$ cat config.mk
export PLATFORM = asap7
export DESIGN_NAME = intc
export DESIGN_NICKNAME = d
export VERILOG_FILES = /design/src/rtl/intc.sv
export SDC_FILE = /design/constraint.sdc
export NUM_CORES = 1
export LEC_CHECK = 0
export BUFFER_PORTS_ARGS = -buffer_cell BUFx2_ASAP7_75t_R
export CORE_MARGIN = 1
export CORE_UTILIZATION = 49
export CORNER = WC
export CTS_BUF_LIST = BUFx4_ASAP7_75t_R BUFx8_ASAP7_75t_R
export DETAILED_ROUTE_END_ITERATION = 10
export PLACE_DENSITY = 0.8
export SKIP_CTS_REPAIR_TIMING = 1
export SLEW_MARGIN = 10
export SYNTH_ARGS = -nofsm -noshare
export SYNTH_HDL_FRONTEND = slang
export SYNTH_SLANG_ARGS = --single-unit
$ cat constraint.sdc
# times in ps, capacitances in fF
create_clock -name clk -period 330 [get_ports clk]
set_input_delay 49.5 -clock clk [delete_from_list [all_inputs] [get_ports clk]]
set_output_delay 49.5 -clock clk [all_outputs]
set_load 1 [all_outputs]
$ cat src/rtl/intc.sv
// Eight-source interrupt controller.
// Each source is level or edge sensitive. Pending-and-enabled sources raise a
// registered irq, the CPU claims the lowest-numbered candidate by reading CLAIM,
// and signals end of interrupt by writing the claimed index back to CLAIM.
module intc (
  input  logic        clk,
  input  logic        rst,
  input  logic [7:0]  src,
  input  logic        cs,
  input  logic        rd,
  input  logic        wr,
  input  logic [1:0]  addr,
  input  logic [31:0] data_in,
  output logic [31:0] data_out,
  output logic        irq
);

  localparam logic [1:0] ADDR_PENDING = 2'd0;
  localparam logic [1:0] ADDR_ENABLE  = 2'd1;
  localparam logic [1:0] ADDR_CLAIM   = 2'd2;
  localparam logic [1:0] ADDR_EDGE    = 2'd3;

  typedef enum logic [1:0] {
    IDLE    = 2'd0,
    ASSERT  = 2'd1,
    SERVICE = 2'd2
  } state_e;

  logic [7:0] pend_q, pend_d;
  logic [7:0] en_q, en_d;
  logic [7:0] edge_q, edge_d;
  logic [7:0] src_q;
  logic [2:0] claimed_q;
  logic       irq_q;
  state_e     state_q;

  logic       rd_en, wr_en;
  logic [7:0] cand;
  logic       cand_valid;
  logic [2:0] cand_idx;
  logic       claim, eoi;
  logic [7:0] w1c, claim_clr, rise;

  // Upper write-data bits carry no register state.
  logic       data_in_unused;
  assign data_in_unused = ^data_in[31:8];

  // Bus decode: a read wins over a simultaneous write.
  assign rd_en = cs & rd;
  assign wr_en = cs & wr & ~rd;

  // Candidate selection: lowest-numbered pending and enabled source wins.
  always_comb begin
    // NOTE: every always_comb output gets a default first so no latch is inferred.
    cand     = pend_q & en_q;
    cand_idx = 3'd0;
    for (int i = 7; i >= 0; i--) begin
      if (cand[i]) cand_idx = 3'(i);
    end
  end
  assign cand_valid = |cand;

  assign claim = rd_en && (addr == ADDR_CLAIM) && cand_valid && (state_q == ASSERT);
  assign eoi   = wr_en && (addr == ADDR_CLAIM) && (data_in[2:0] == claimed_q)
                 && (state_q == SERVICE);

  // Next pending: level bits follow src, edge bits set on a rise and clear on
  // W1C or claim, with a same-cycle rise taking precedence over the clear.
  always_comb begin
    w1c       = (wr_en && (addr == ADDR_PENDING)) ? data_in[7:0] : 8'h00;
    claim_clr = claim ? (8'h01 << cand_idx) : 8'h00;
    rise      = src & ~src_q;
    pend_d    = (edge_q & ((pend_q & ~(w1c | claim_clr)) | rise)) | (~edge_q & src);
    en_d      = (wr_en && (addr == ADDR_ENABLE)) ? data_in[7:0] : en_q;
    edge_d    = (wr_en && (addr == ADDR_EDGE))   ? data_in[7:0] : edge_q;
  end

  // Same-cycle read data straight from register state.
  always_comb begin
    data_out = 32'h0;
    if (rd_en) begin
      case (addr)
        ADDR_PENDING: data_out = {24'h0, pend_q};
        ADDR_ENABLE:  data_out = {24'h0, en_q};
        ADDR_CLAIM:   data_out = cand_valid ? {1'b1, 28'h0, cand_idx} : 32'h0;
        ADDR_EDGE:    data_out = {24'h0, edge_q};
        default:      data_out = 32'h0;
      endcase
    end
  end

  // Registered src copy; it also loads during reset so a line already high
  // is not seen as a rising edge when reset releases.
  always_ff @(posedge clk) begin
    // NOTE: sequential state uses non-blocking assignments only.
    src_q <= src;
  end

  // Register file: pending, enable and edge-select bits.
  always_ff @(posedge clk) begin
    if (rst) begin
      pend_q <= 8'h00;
      en_q   <= 8'h00;
      edge_q <= 8'h00;
    end else begin
      pend_q <= pend_d;
      en_q   <= en_d;
      edge_q <= edge_d;
    end
  end

  // Claim/EOI handshake FSM with registered irq, high exactly in ASSERT.
  always_ff @(posedge clk) begin
    if (rst) begin
      state_q   <= IDLE;
      claimed_q <= 3'd0;
      irq_q     <= 1'b0;
    end else begin
      case (state_q)
        IDLE: begin
          if (cand_valid) begin
            state_q <= ASSERT;
            irq_q   <= 1'b1;
          end
        end
        ASSERT: begin
          if (claim) begin
            state_q   <= SERVICE;
            claimed_q <= cand_idx;
            irq_q     <= 1'b0;
          end else if (!cand_valid) begin
            state_q <= IDLE;
            irq_q   <= 1'b0;
          end
        end
        SERVICE: begin
          if (eoi) begin
            state_q <= IDLE;
          end
        end
        default: begin
          state_q <= IDLE;
          irq_q   <= 1'b0;
        end
      endcase
    end
  end

  assign irq = irq_q;

endmodule

==> results.ini, run 1 <==
[run_status]
outcome=finished with violations
violations=setup timing

[setup_path]
cp-start-kind=flop
cp_max_fo=2
reg2reg_depth=8
reg2reg_slack_ps=-71
crit_end=data_out[1]
path_class=reg -> out
arrival_ps=407
startpoint=en_q[4]$_SDFFE_PP0P_
end_kind=primary output
reg2reg_to=irq$_SDFFE_PP0P_
r2r_start=en_q[7]$_SDFFE_PP0P_
required_ps=281

[timing]
tightest_slew_ps=94.5
rsz0062_at_grt=yes
slew_viol_final=0
max_freq_mhz=2190
skew_ps=5.63
finalSetupTns_ps=-1299
slew_headroom_pct=70.5
fin_ws_ps=-127
hold_viol_final=0
finalSetupViolCount=20
layout_min_cycle_time_ps=457
fin_crit_sh_pct=138

[finish]
layout_common_cells=87 x BUFx2, 38 x DFFHQNx1, 23 x TIELOx1
antenna_cells=0
nNetsFinal=400
stdcell_count=412
final_core_util_pct=62.4
layout_commonest_cell=BUFx2
area_delta_synth_final_pct=24.7
drive_gt1_share_pct=51.7

[synthesis]
yosysSeqAreaShare_pct=33.3
synthesis.instances=261
yosys_warnings=1
post_synth_instance_area_sq_um=33.3
syn_area_per_cell_sq_um=0.127
synth_seq_cells=38
synth_cell_types=31

[route]
via_per_inst=6.37
drtPass1Iterations=4
wl_microns=713
antenna_left=0
drtIter0Drc=50
wire_per_inst_microns=1.73
drc=0
num_vias=2624

[floorplan]
row_count=30
die_area_sq_um=105
die_h_microns=10.2
io_pins=80
initial_core_util_pct=50.0
die-width_microns=10.2
core_sq_um=66.5

[power]
ir_worst_vdd_v=0.00152
power_density_nw_per_um2=5190
leakage_nw=557

[placement]
dp_cells=373
io_buffers=32
place_hpwl_microns=529
pre_cts_slack_ps=-36.0
gp_congestion=0.559

[clock_network]
clkTransAtPathRegs_ps=35
htreeDepth=2
numClockSinks=38
clock_latency_ps=80
root_buffer=BUFx4
numCtsBuffers=5
cts_tree=done
cts_max_path_buffers=2

[global_route]
gr-total-overflow=0
grt_util_all_layers_pct=8.03
grt_max_degree=21
grt_first_pass_wirelength_mm=1.04
grt_pass1_vias=2343

[job]
maxCapViolCount=0

[hold_path]
hp-class=in -> reg

## worst min path at each step
| stage | cells after the start | end | slack (ps) | start |
|---|---|---|---|---|
| 2_1_floorplan | 0 | src_q[0]$_DFF_P_ | 33 | src[0] |
| 3_3_place_gp | 1 | src_q[2]$_DFF_P_ | 60 | src[2] |
| 3_5_place_dp | 1 | src_q[3]$_DFF_P_ | 60 | src[3] |
| 4_1_cts | 1 | src_q[3]$_DFF_P_ | -30 | src[3] |
| 5_1_grt | 3 | pend_q[3]$_SDFF_PP0_ | 14 | data_in[3] |
| 6_report | 3 | pend_q[3]$_SDFF_PP0_ | 15 | data_in[3] |
## synth_stat cells
library cell / count / area, sq um
DFFHQNx1: 38 / 11.1
AO211x2: 1 / 0.233
OA22x2: 2 / 0.292
OA211x2: 22 / 2.57
AND3x1: 5 / 0.437
AOI21x1: 10 / 1.17
NAND2x2: 2 / 0.292
OR3x1: 7 / 0.612
AO22x1: 4 / 0.525
BUFx6f: 5 / 0.729
XOR2x2: 3 / 0.481
AND4x1: 2 / 0.204
OR4x1: 6 / 0.612
NAND2x1: 19 / 1.66
NOR2x1: 6 / 0.525
AND2x4: 1 / 0.146
AND5x1: 2 / 0.233
BUFx2: 38 / 2.77
INVx1: 12 / 0.525
BUFx3: 8 / 0.700
AO21x1: 13 / 1.14
INVx2: 1 / 0.0583
AO221x1: 5 / 0.729
OAI22x1: 10 / 1.46
OR2x2: 8 / 0.700
OAI21x1: 10 / 1.17
AND2x2: 15 / 1.31
AND5x2: 1 / 0.292
TIELOx1: 1 / 0.0437
BUFx12f: 1 / 0.262
OA21x2: 3 / 0.306
## logic make-up after synthesis
family / after synthesis / synth area share, %
buf+inv: 65 / 15.2
compound gates: 80 / 28.8
simple gates: 74 / 21.1
flops: 38 / 33.3
xor+xnor: 3 / 1.45
other cells: 1 / 0.132
## metal layers
| metal | track usage, % | vias up | wire (microns) |
|---|---|---|---|
| M7 | 0 | - | 0 |
| M6 | 0 | 0 | 0 |
| M5 | 2.63 | 0 | 30 |
| M4 | 2.96 | 37 | 86 |
| M3 | 16.1 | 173 | 350 |
| M2 | 17.3 | 1373 | 245 |
| M1 | - | 1041 | - |
## registers in the layout, indices dropped and copies added, names as in the netlist
register	cells
edge_q	8
en_q	8
pend_q	8
src_q	8
claimed_q	3
state_q	2
irq	1
## metrics by stage
stage / hold slack [ps] / cell area [sq um] / total power [mW]
after CTS: -29.8 / 38.5 / 0.211
after detailed placement: 60.3 / 37.8 / 0.152
after global routing: 13.9 / 41.5 / 0.221
after floorplan: 33.5 / 34.2 / 0.144
final: 14.7 / 41.5 / 0.215
after global placement: 60.1 / 37.8 / 0.151
## critical path: stages (launching register included)
cell	delay, ps
DFFHQNx1	87
OR2x2	47
OA211x2	62
OAI21x1	28
OAI21x1	17
OA211x2	54
BUFx3	30
## power by group
group / switching (mW) / internal (mW)
clock: 0.0331 / 0.0294
combinational: 0.0186 / 0.0205
sequential: 0.00322 / 0.110
## layout make-up
class	count	area, sq um
tie	23	1.01
timing repair buffer	115	9.14
tap	60	1.75
inverter	13	0.598
fill	386	25.0
multi-input combinational	157	17.2
sequential	38	11.1
clock buffer	6	0.685
No activity file was read; power rests on OpenSTA's default activity.
==> inputs of run 2 (changes only) <==
Settings changed: BUFFER_PORTS_ARGS -buffer_cell BUFx2_ASAP7_75t_R to not set, CORE_ASPECT_RATIO set to 0.5, CORE_UTILIZATION 49 to 58, DONT_BUFFER_PORTS set to 1, PLACE_DENSITY 0.8 to 0.79.
==> run 2 against run 1 <==
Combinational power is 13% lower. Final area is 5.7% lower. Wire length is 6.3% higher. Clock skew is 1.2 ps lower. Total power is 2.2% lower. Non-clock buffer count is 23 lower. Core utilization is 9.3 points higher. Critical path type unchanged. Global-route usage is 1.3 points higher. Worst setup slack better by 17 ps. The run still ends with setup timing unresolved. Flip-flop and latch count stayed put.
==> results.ini, run 2 (synthesis gave the netlist of run 1 again) <==
[route]
antenna_left=0  ; unchanged
wl_microns=758  ; +6.3%
via_per_inst=7.17  ; +13%
drtPass1Iterations=4  ; unchanged
wire_per_inst_microns=2.06  ; +19%
drtIter0Drc=44  ; -12%
num_vias=2637  ; +0.50%
drc=0  ; unchanged

[placement]
place_hpwl_microns=522  ; -1.2%
io_buffers=0  ; -100%
gp_congestion=0.544  ; -2.8%
place_area_sq_um=33.7  ; -11%
pre_cts_slack_ps=-23.7  ; +12.3 ps

[global_route]
grt_max_degree=18  ; -14%
grt_pass1_vias=2224  ; -5.1%
grt_util_all_layers_pct=9.36  ; +1.3 points
gr-total-overflow=0  ; unchanged
grt_first_pass_wirelength_mm=1.08  ; +3.7%

[setup_path]
startpoint=pend_q[4]$_SDFF_PP0_
cp_max_fo=4  ; +2
path_class=reg -> out
reg2reg_to=pend_q[5]$_SDFF_PP0_
r2r_start=en_q[0]$_SDFFE_PP0P_
arrival_ps=391  ; -17 ps
crit_end=data_out[1]
required_ps=281  ; about the same
cp-start-kind=flop
end_kind=primary output
reg2reg_depth=8  ; unchanged
reg2reg_slack_ps=-82  ; -11 ps

[finish]
final_area_sq_um=39.1  ; -5.7%
layout_commonest_cell=BUFx2
nNetsFinal=377  ; -5.8%
antenna_cells=0  ; unchanged
final_core_util_pct=71.7  ; +9.3 points
area_delta_synth_final_pct=17.6
drive_gt1_share_pct=48.8  ; -2.9 points
layout_common_cells=71 x BUFx2, 38 x DFFHQNx1, 23 x TIELOx1

[power]
ir_worst_vdd_v=0.00286  ; +89%
leakage_nw=522  ; -6.3%
fin_total_pwr_mw=0.211  ; -2.2%
power_density_nw_per_um2=5390  ; +3.8%

[run_status]
violations=setup timing
outcome=finished with violations

[timing]
slew_viol_final=0  ; unchanged
layout_min_cycle_time_ps=440  ; -16.6 ps
slew_headroom_pct=71.8  ; +1.4 points
max_freq_mhz=2270  ; +3.8%
finalSetupViolCount=20  ; unchanged
finalSetupTns_ps=-1052  ; +247 ps
skew_ps=4.47  ; -1.16 ps
fin_crit_sh_pct=133  ; -5.0 points
tightest_slew_ps=90.1  ; -4.40 ps
rsz0062_at_grt=yes
hold_viol_final=0  ; unchanged
fin_ws_ps=-110  ; +16.6 ps

[clock_network]
root_buffer=BUFx4
cts_tree=done
htreeDepth=2  ; unchanged
clock_latency_ps=79  ; about the same
numClockSinks=38  ; unchanged
cts_max_path_buffers=2  ; unchanged
numCtsBuffers=5  ; unchanged
clkTransAtPathRegs_ps=33  ; -2 ps

[floorplan]
row_count=19  ; -37%
io_pins=80  ; unchanged
initial_core_util_pct=60.9  ; +11 points
die-width_microns=12.7  ; +24%
die_area_sq_um=93.5  ; -11%
die_h_microns=7.35  ; -28%
core_sq_um=54.6  ; -18%

[hold_path]
worstHoldStart=rst
hp-class=in -> reg

[job]
maxCapViolCount=0  ; unchanged

run 2: routing by layer:
layer	GRT usage (%)	routed length (microns)	vias to the layer above
M7	0	0	-
M3	16.6	314	264
M2	20.9	258	1349
M6	0	0	0
M1	-	-	996
M5	2.31	24	0
M4	6.05	160	28
run 2: worst min-delay path by stage:
stage	end	slack (ps)	cells after the start
global route	pend_q[3]$_SDFF_PP0_	6	3
finish	pend_q[3]$_SDFF_PP0_	8	3
floorplan	src_q[0]$_DFF_P_	33	0
CTS	src_q[7]$_DFF_P_	-58	0
global placement	src_q[2]$_DFF_P_	34	0
detailed placement	src_q[3]$_DFF_P_	34	0
run 2: through the flow:
step           hold slack, ps  std cells
2_1_floorplan            33.5        283
3_3_place_gp             33.6        307
3_5_place_dp             33.6        307
4_1_cts                 -57.7        314
5_1_grt                  5.75        368
6_report                 7.62        368
run 2: final cells by class:
class | count | area, sq um
multi-input combinational | 157 | 17.4
tap | 38 | 1.11
clock buffer | 7 | 0.714
sequential | 38 | 11.1
fill | 262 | 15.5
timing repair buffer | 92 | 7.25
tie | 23 | 1.01
inverter | 13 | 0.598
run 2: critical path: stages, from the launching register on:
cell,delay (ps)
DFFHQNx1,97
OR2x2,50
OA211x2,60
OAI21x1,28
OAI21x1,18
OA211x2,58
run 2: where the power goes:
group	internal [mW]	switching [mW]
Combinational	0.0182	0.0157
Clock	0.0298	0.0330
Sequential	0.110	0.00344
==> inputs of run 3 (changes only) <==
Settings changed: CORE_UTILIZATION 58 to 45, PLACE_DENSITY 0.79 to not set.
==> run 3 against run 2 <==
The flow still finishes with violations (setup timing). Combinational power is 3% lower. Die area is 22% higher. Largest cell class unchanged. Count of clock-buffer cells in the layout stayed put. Global-route usage is 1.8 points lower. Critical endpoint is now data_out[0].
==> results.ini, run 3 (synthesis gave the netlist of run 1 again) <==
[timing]
hold_viol_final=0  ; unchanged
fin_crit_sh_pct=133  ; -0.64 points
skew_ps=5.67  ; +1.20 ps
layout_min_cycle_time_ps=438  ; -2.11 ps
rsz0062_at_grt=yes
finalSetupViolCount=20  ; unchanged
max_freq_mhz=2280  ; +0.48%
slew_headroom_pct=64.9  ; -6.9 points
slew_viol_final=0  ; unchanged
fin_ws_ps=-108  ; +2.12 ps
finalSetupTns_ps=-912  ; +140 ps
tightest_slew_ps=112  ; +22.1 ps

[route]
wire_per_inst_microns=1.97  ; -4.5%
antenna_left=0  ; unchanged
via_per_inst=6.84  ; -4.5%
wl_m4_microns=105  ; -34%
wl_microns=720  ; -5.0%
num_vias=2505  ; -5.0%
drtIter0Drc=66  ; +50%
drc=0  ; unchanged
m3_length_microns=299  ; -4.8%
wl_m2_microns=292  ; +13%
drtPass1Iterations=4  ; unchanged

[clock_network]
root_buffer=BUFx4
numCtsBuffers=5  ; unchanged
numClockSinks=38  ; unchanged
clkTransAtPathRegs_ps=35  ; +2 ps
cts_tree=done
htreeDepth=2  ; unchanged
clock_latency_ps=81  ; +2 ps
cts_max_path_buffers=2  ; unchanged

[finish]
drive_gt1_share_pct=47.2  ; -1.6 points
antenna_cells=0  ; unchanged
area_delta_synth_final_pct=15.3
stdcell_count=366  ; -0.54%
layout_common_cells=68 x BUFx2, 38 x DFFHQNx1, 23 x TIELOx1
nNetsFinal=368  ; -2.4%
layout_commonest_cell=BUFx2

[placement]
place_hpwl_microns=508  ; -2.7%
dp_cells=312  ; +1.6%
pre_cts_slack_ps=-22.9  ; +0.843 ps
gp_congestion=0.547  ; +0.68%
io_buffers=0  ; unchanged

[setup_path]
reg2reg_to=irq$_SDFFE_PP0P_
cp_max_fo=4  ; unchanged
path_class=reg -> out
arrival_ps=389  ; -2 ps
end_kind=primary output
required_ps=281  ; about the same
reg2reg_slack_ps=-41  ; +41 ps
r2r_start=en_q[5]$_SDFFE_PP0P_
cp-start-kind=flop
reg2reg_depth=7  ; -1

[floorplan]
die_h_microns=8.08  ; +9.9%
io_pins=80  ; unchanged
die_area_sq_um=114  ; +22%
core_sq_um=71.9  ; +32%
die-width_microns=14.2  ; +11%
initial_core_util_pct=46.3  ; -15 points
row_count=22  ; +3

[power]
p_seq_share_pct=52.6  ; -1.3 points
p_int_mw=0.162  ; +2.2%
swShare_pct=24.8  ; +0.057 points
power_density_nw_per_um2=5620  ; +4.2%
fin_total_pwr_mw=0.215  ; +2.2%
leakage_nw=490  ; -6.1%
ir_worst_vdd_v=0.00228  ; -20%
power_frac_comb_pct=15.4  ; -0.9 points
clockPowerShare_pct=32.1  ; +2.3 points
switchingPower_mw=0.0534  ; +2.5%

[global_route]
globalRoutem3Util_pct=12.4  ; -4.3 points
busiest_layer=M2
grt_use_m4_pct=4.28  ; -1.8 points
grtUsagem2_pct=18.9  ; -1.9 points
grt_util_all_layers_pct=7.60  ; -1.8 points
grt_max_degree=18  ; unchanged
grt_pass1_vias=2125  ; -4.5%
gr-total-overflow=0  ; unchanged
grt_first_pass_wirelength_mm=1.07  ; -1.0%

[run_status]
violations=setup timing
outcome=finished with violations

[hold_path]
worstHoldStart=rst
hp-class=in -> reg
holdPathEnd=pend_q[2]$_SDFF_PP0_
min_path_cells=3  ; unchanged

[job]
maxCapViolCount=0  ; unchanged

-- run 3: cell types whose count changed in the layout (fill, tap and decap cells not counted), sizes merged --
cell,previous run,this run
INV,13,14
BUF,99,90
-- run 3: critical path: stages (launching register included) --
cell and delay (ps):
DFFHQNx1 103, OA22x2 54, AO22x2 42, AO21x2 45
AO21x1 33, AND4x1 29
-- run 3: power by group through the flow --
stage          Sequential [mW]  Clock [mW]  Combinational (mW)
5_1_grt                  0.113      0.0738              0.0348
6_report                 0.113      0.0691              0.0331
3_3_place_gp             0.117           0              0.0238
3_5_place_dp             0.117           0              0.0239
4_1_cts                  0.113      0.0702              0.0240
2_1_floorplan            0.118           0              0.0260
-- run 3: area by class of cell --
cell class,instances,area [sq um]
Clock buffer,7,0.787
Clock inverter,1,0.0583
Fill cell,383,33.5
Inverter,13,0.583
Multi-Input combinational cell,157,17.3
Sequential cell,38,11.1
Tap cell,44,1.28
Tie cell,23,1.01
Timing Repair Buffer,83,6.27
-- run 3: stage by stage --
stage	hold WS [ps]	instance area [sq um]	utilization, %
finish	5.00	38.4	53.4
global route	2.92	38.4	53.4
CTS	-60.8	34.7	48.3
detailed placement	33.6	33.8	47.1
global placement	33.6	33.8	47.1
floorplan	33.5	34.2	-
-- run 3: metal layers --
metal  vias up  share of wire, %
M6           0                 0
M1         979                 -
M4          29                15
M7           -                 0
M3         181                42
M5           0               3.2
M2        1316                41
-- run 3: worst max-delay path by stage --
stage	start	end	slack, ps	depth (start not counted)
3_3_place_gp	pend_q[0]$_SDFF_PP0_	data_out[0]	-25	5
3_5_place_dp	pend_q[0]$_SDFF_PP0_	data_out[0]	-23	5
2_1_floorplan	en_q[4]$_SDFFE_PP0P_	data_out[1]	-39	6
6_report	en_q[0]$_SDFFE_PP0P_	data_out[0]	-108	5
4_1_cts	pend_q[0]$_SDFF_PP0_	data_out[0]	-119	5
5_1_grt	en_q[7]$_SDFFE_PP0P_	data_out[1]	-120	5
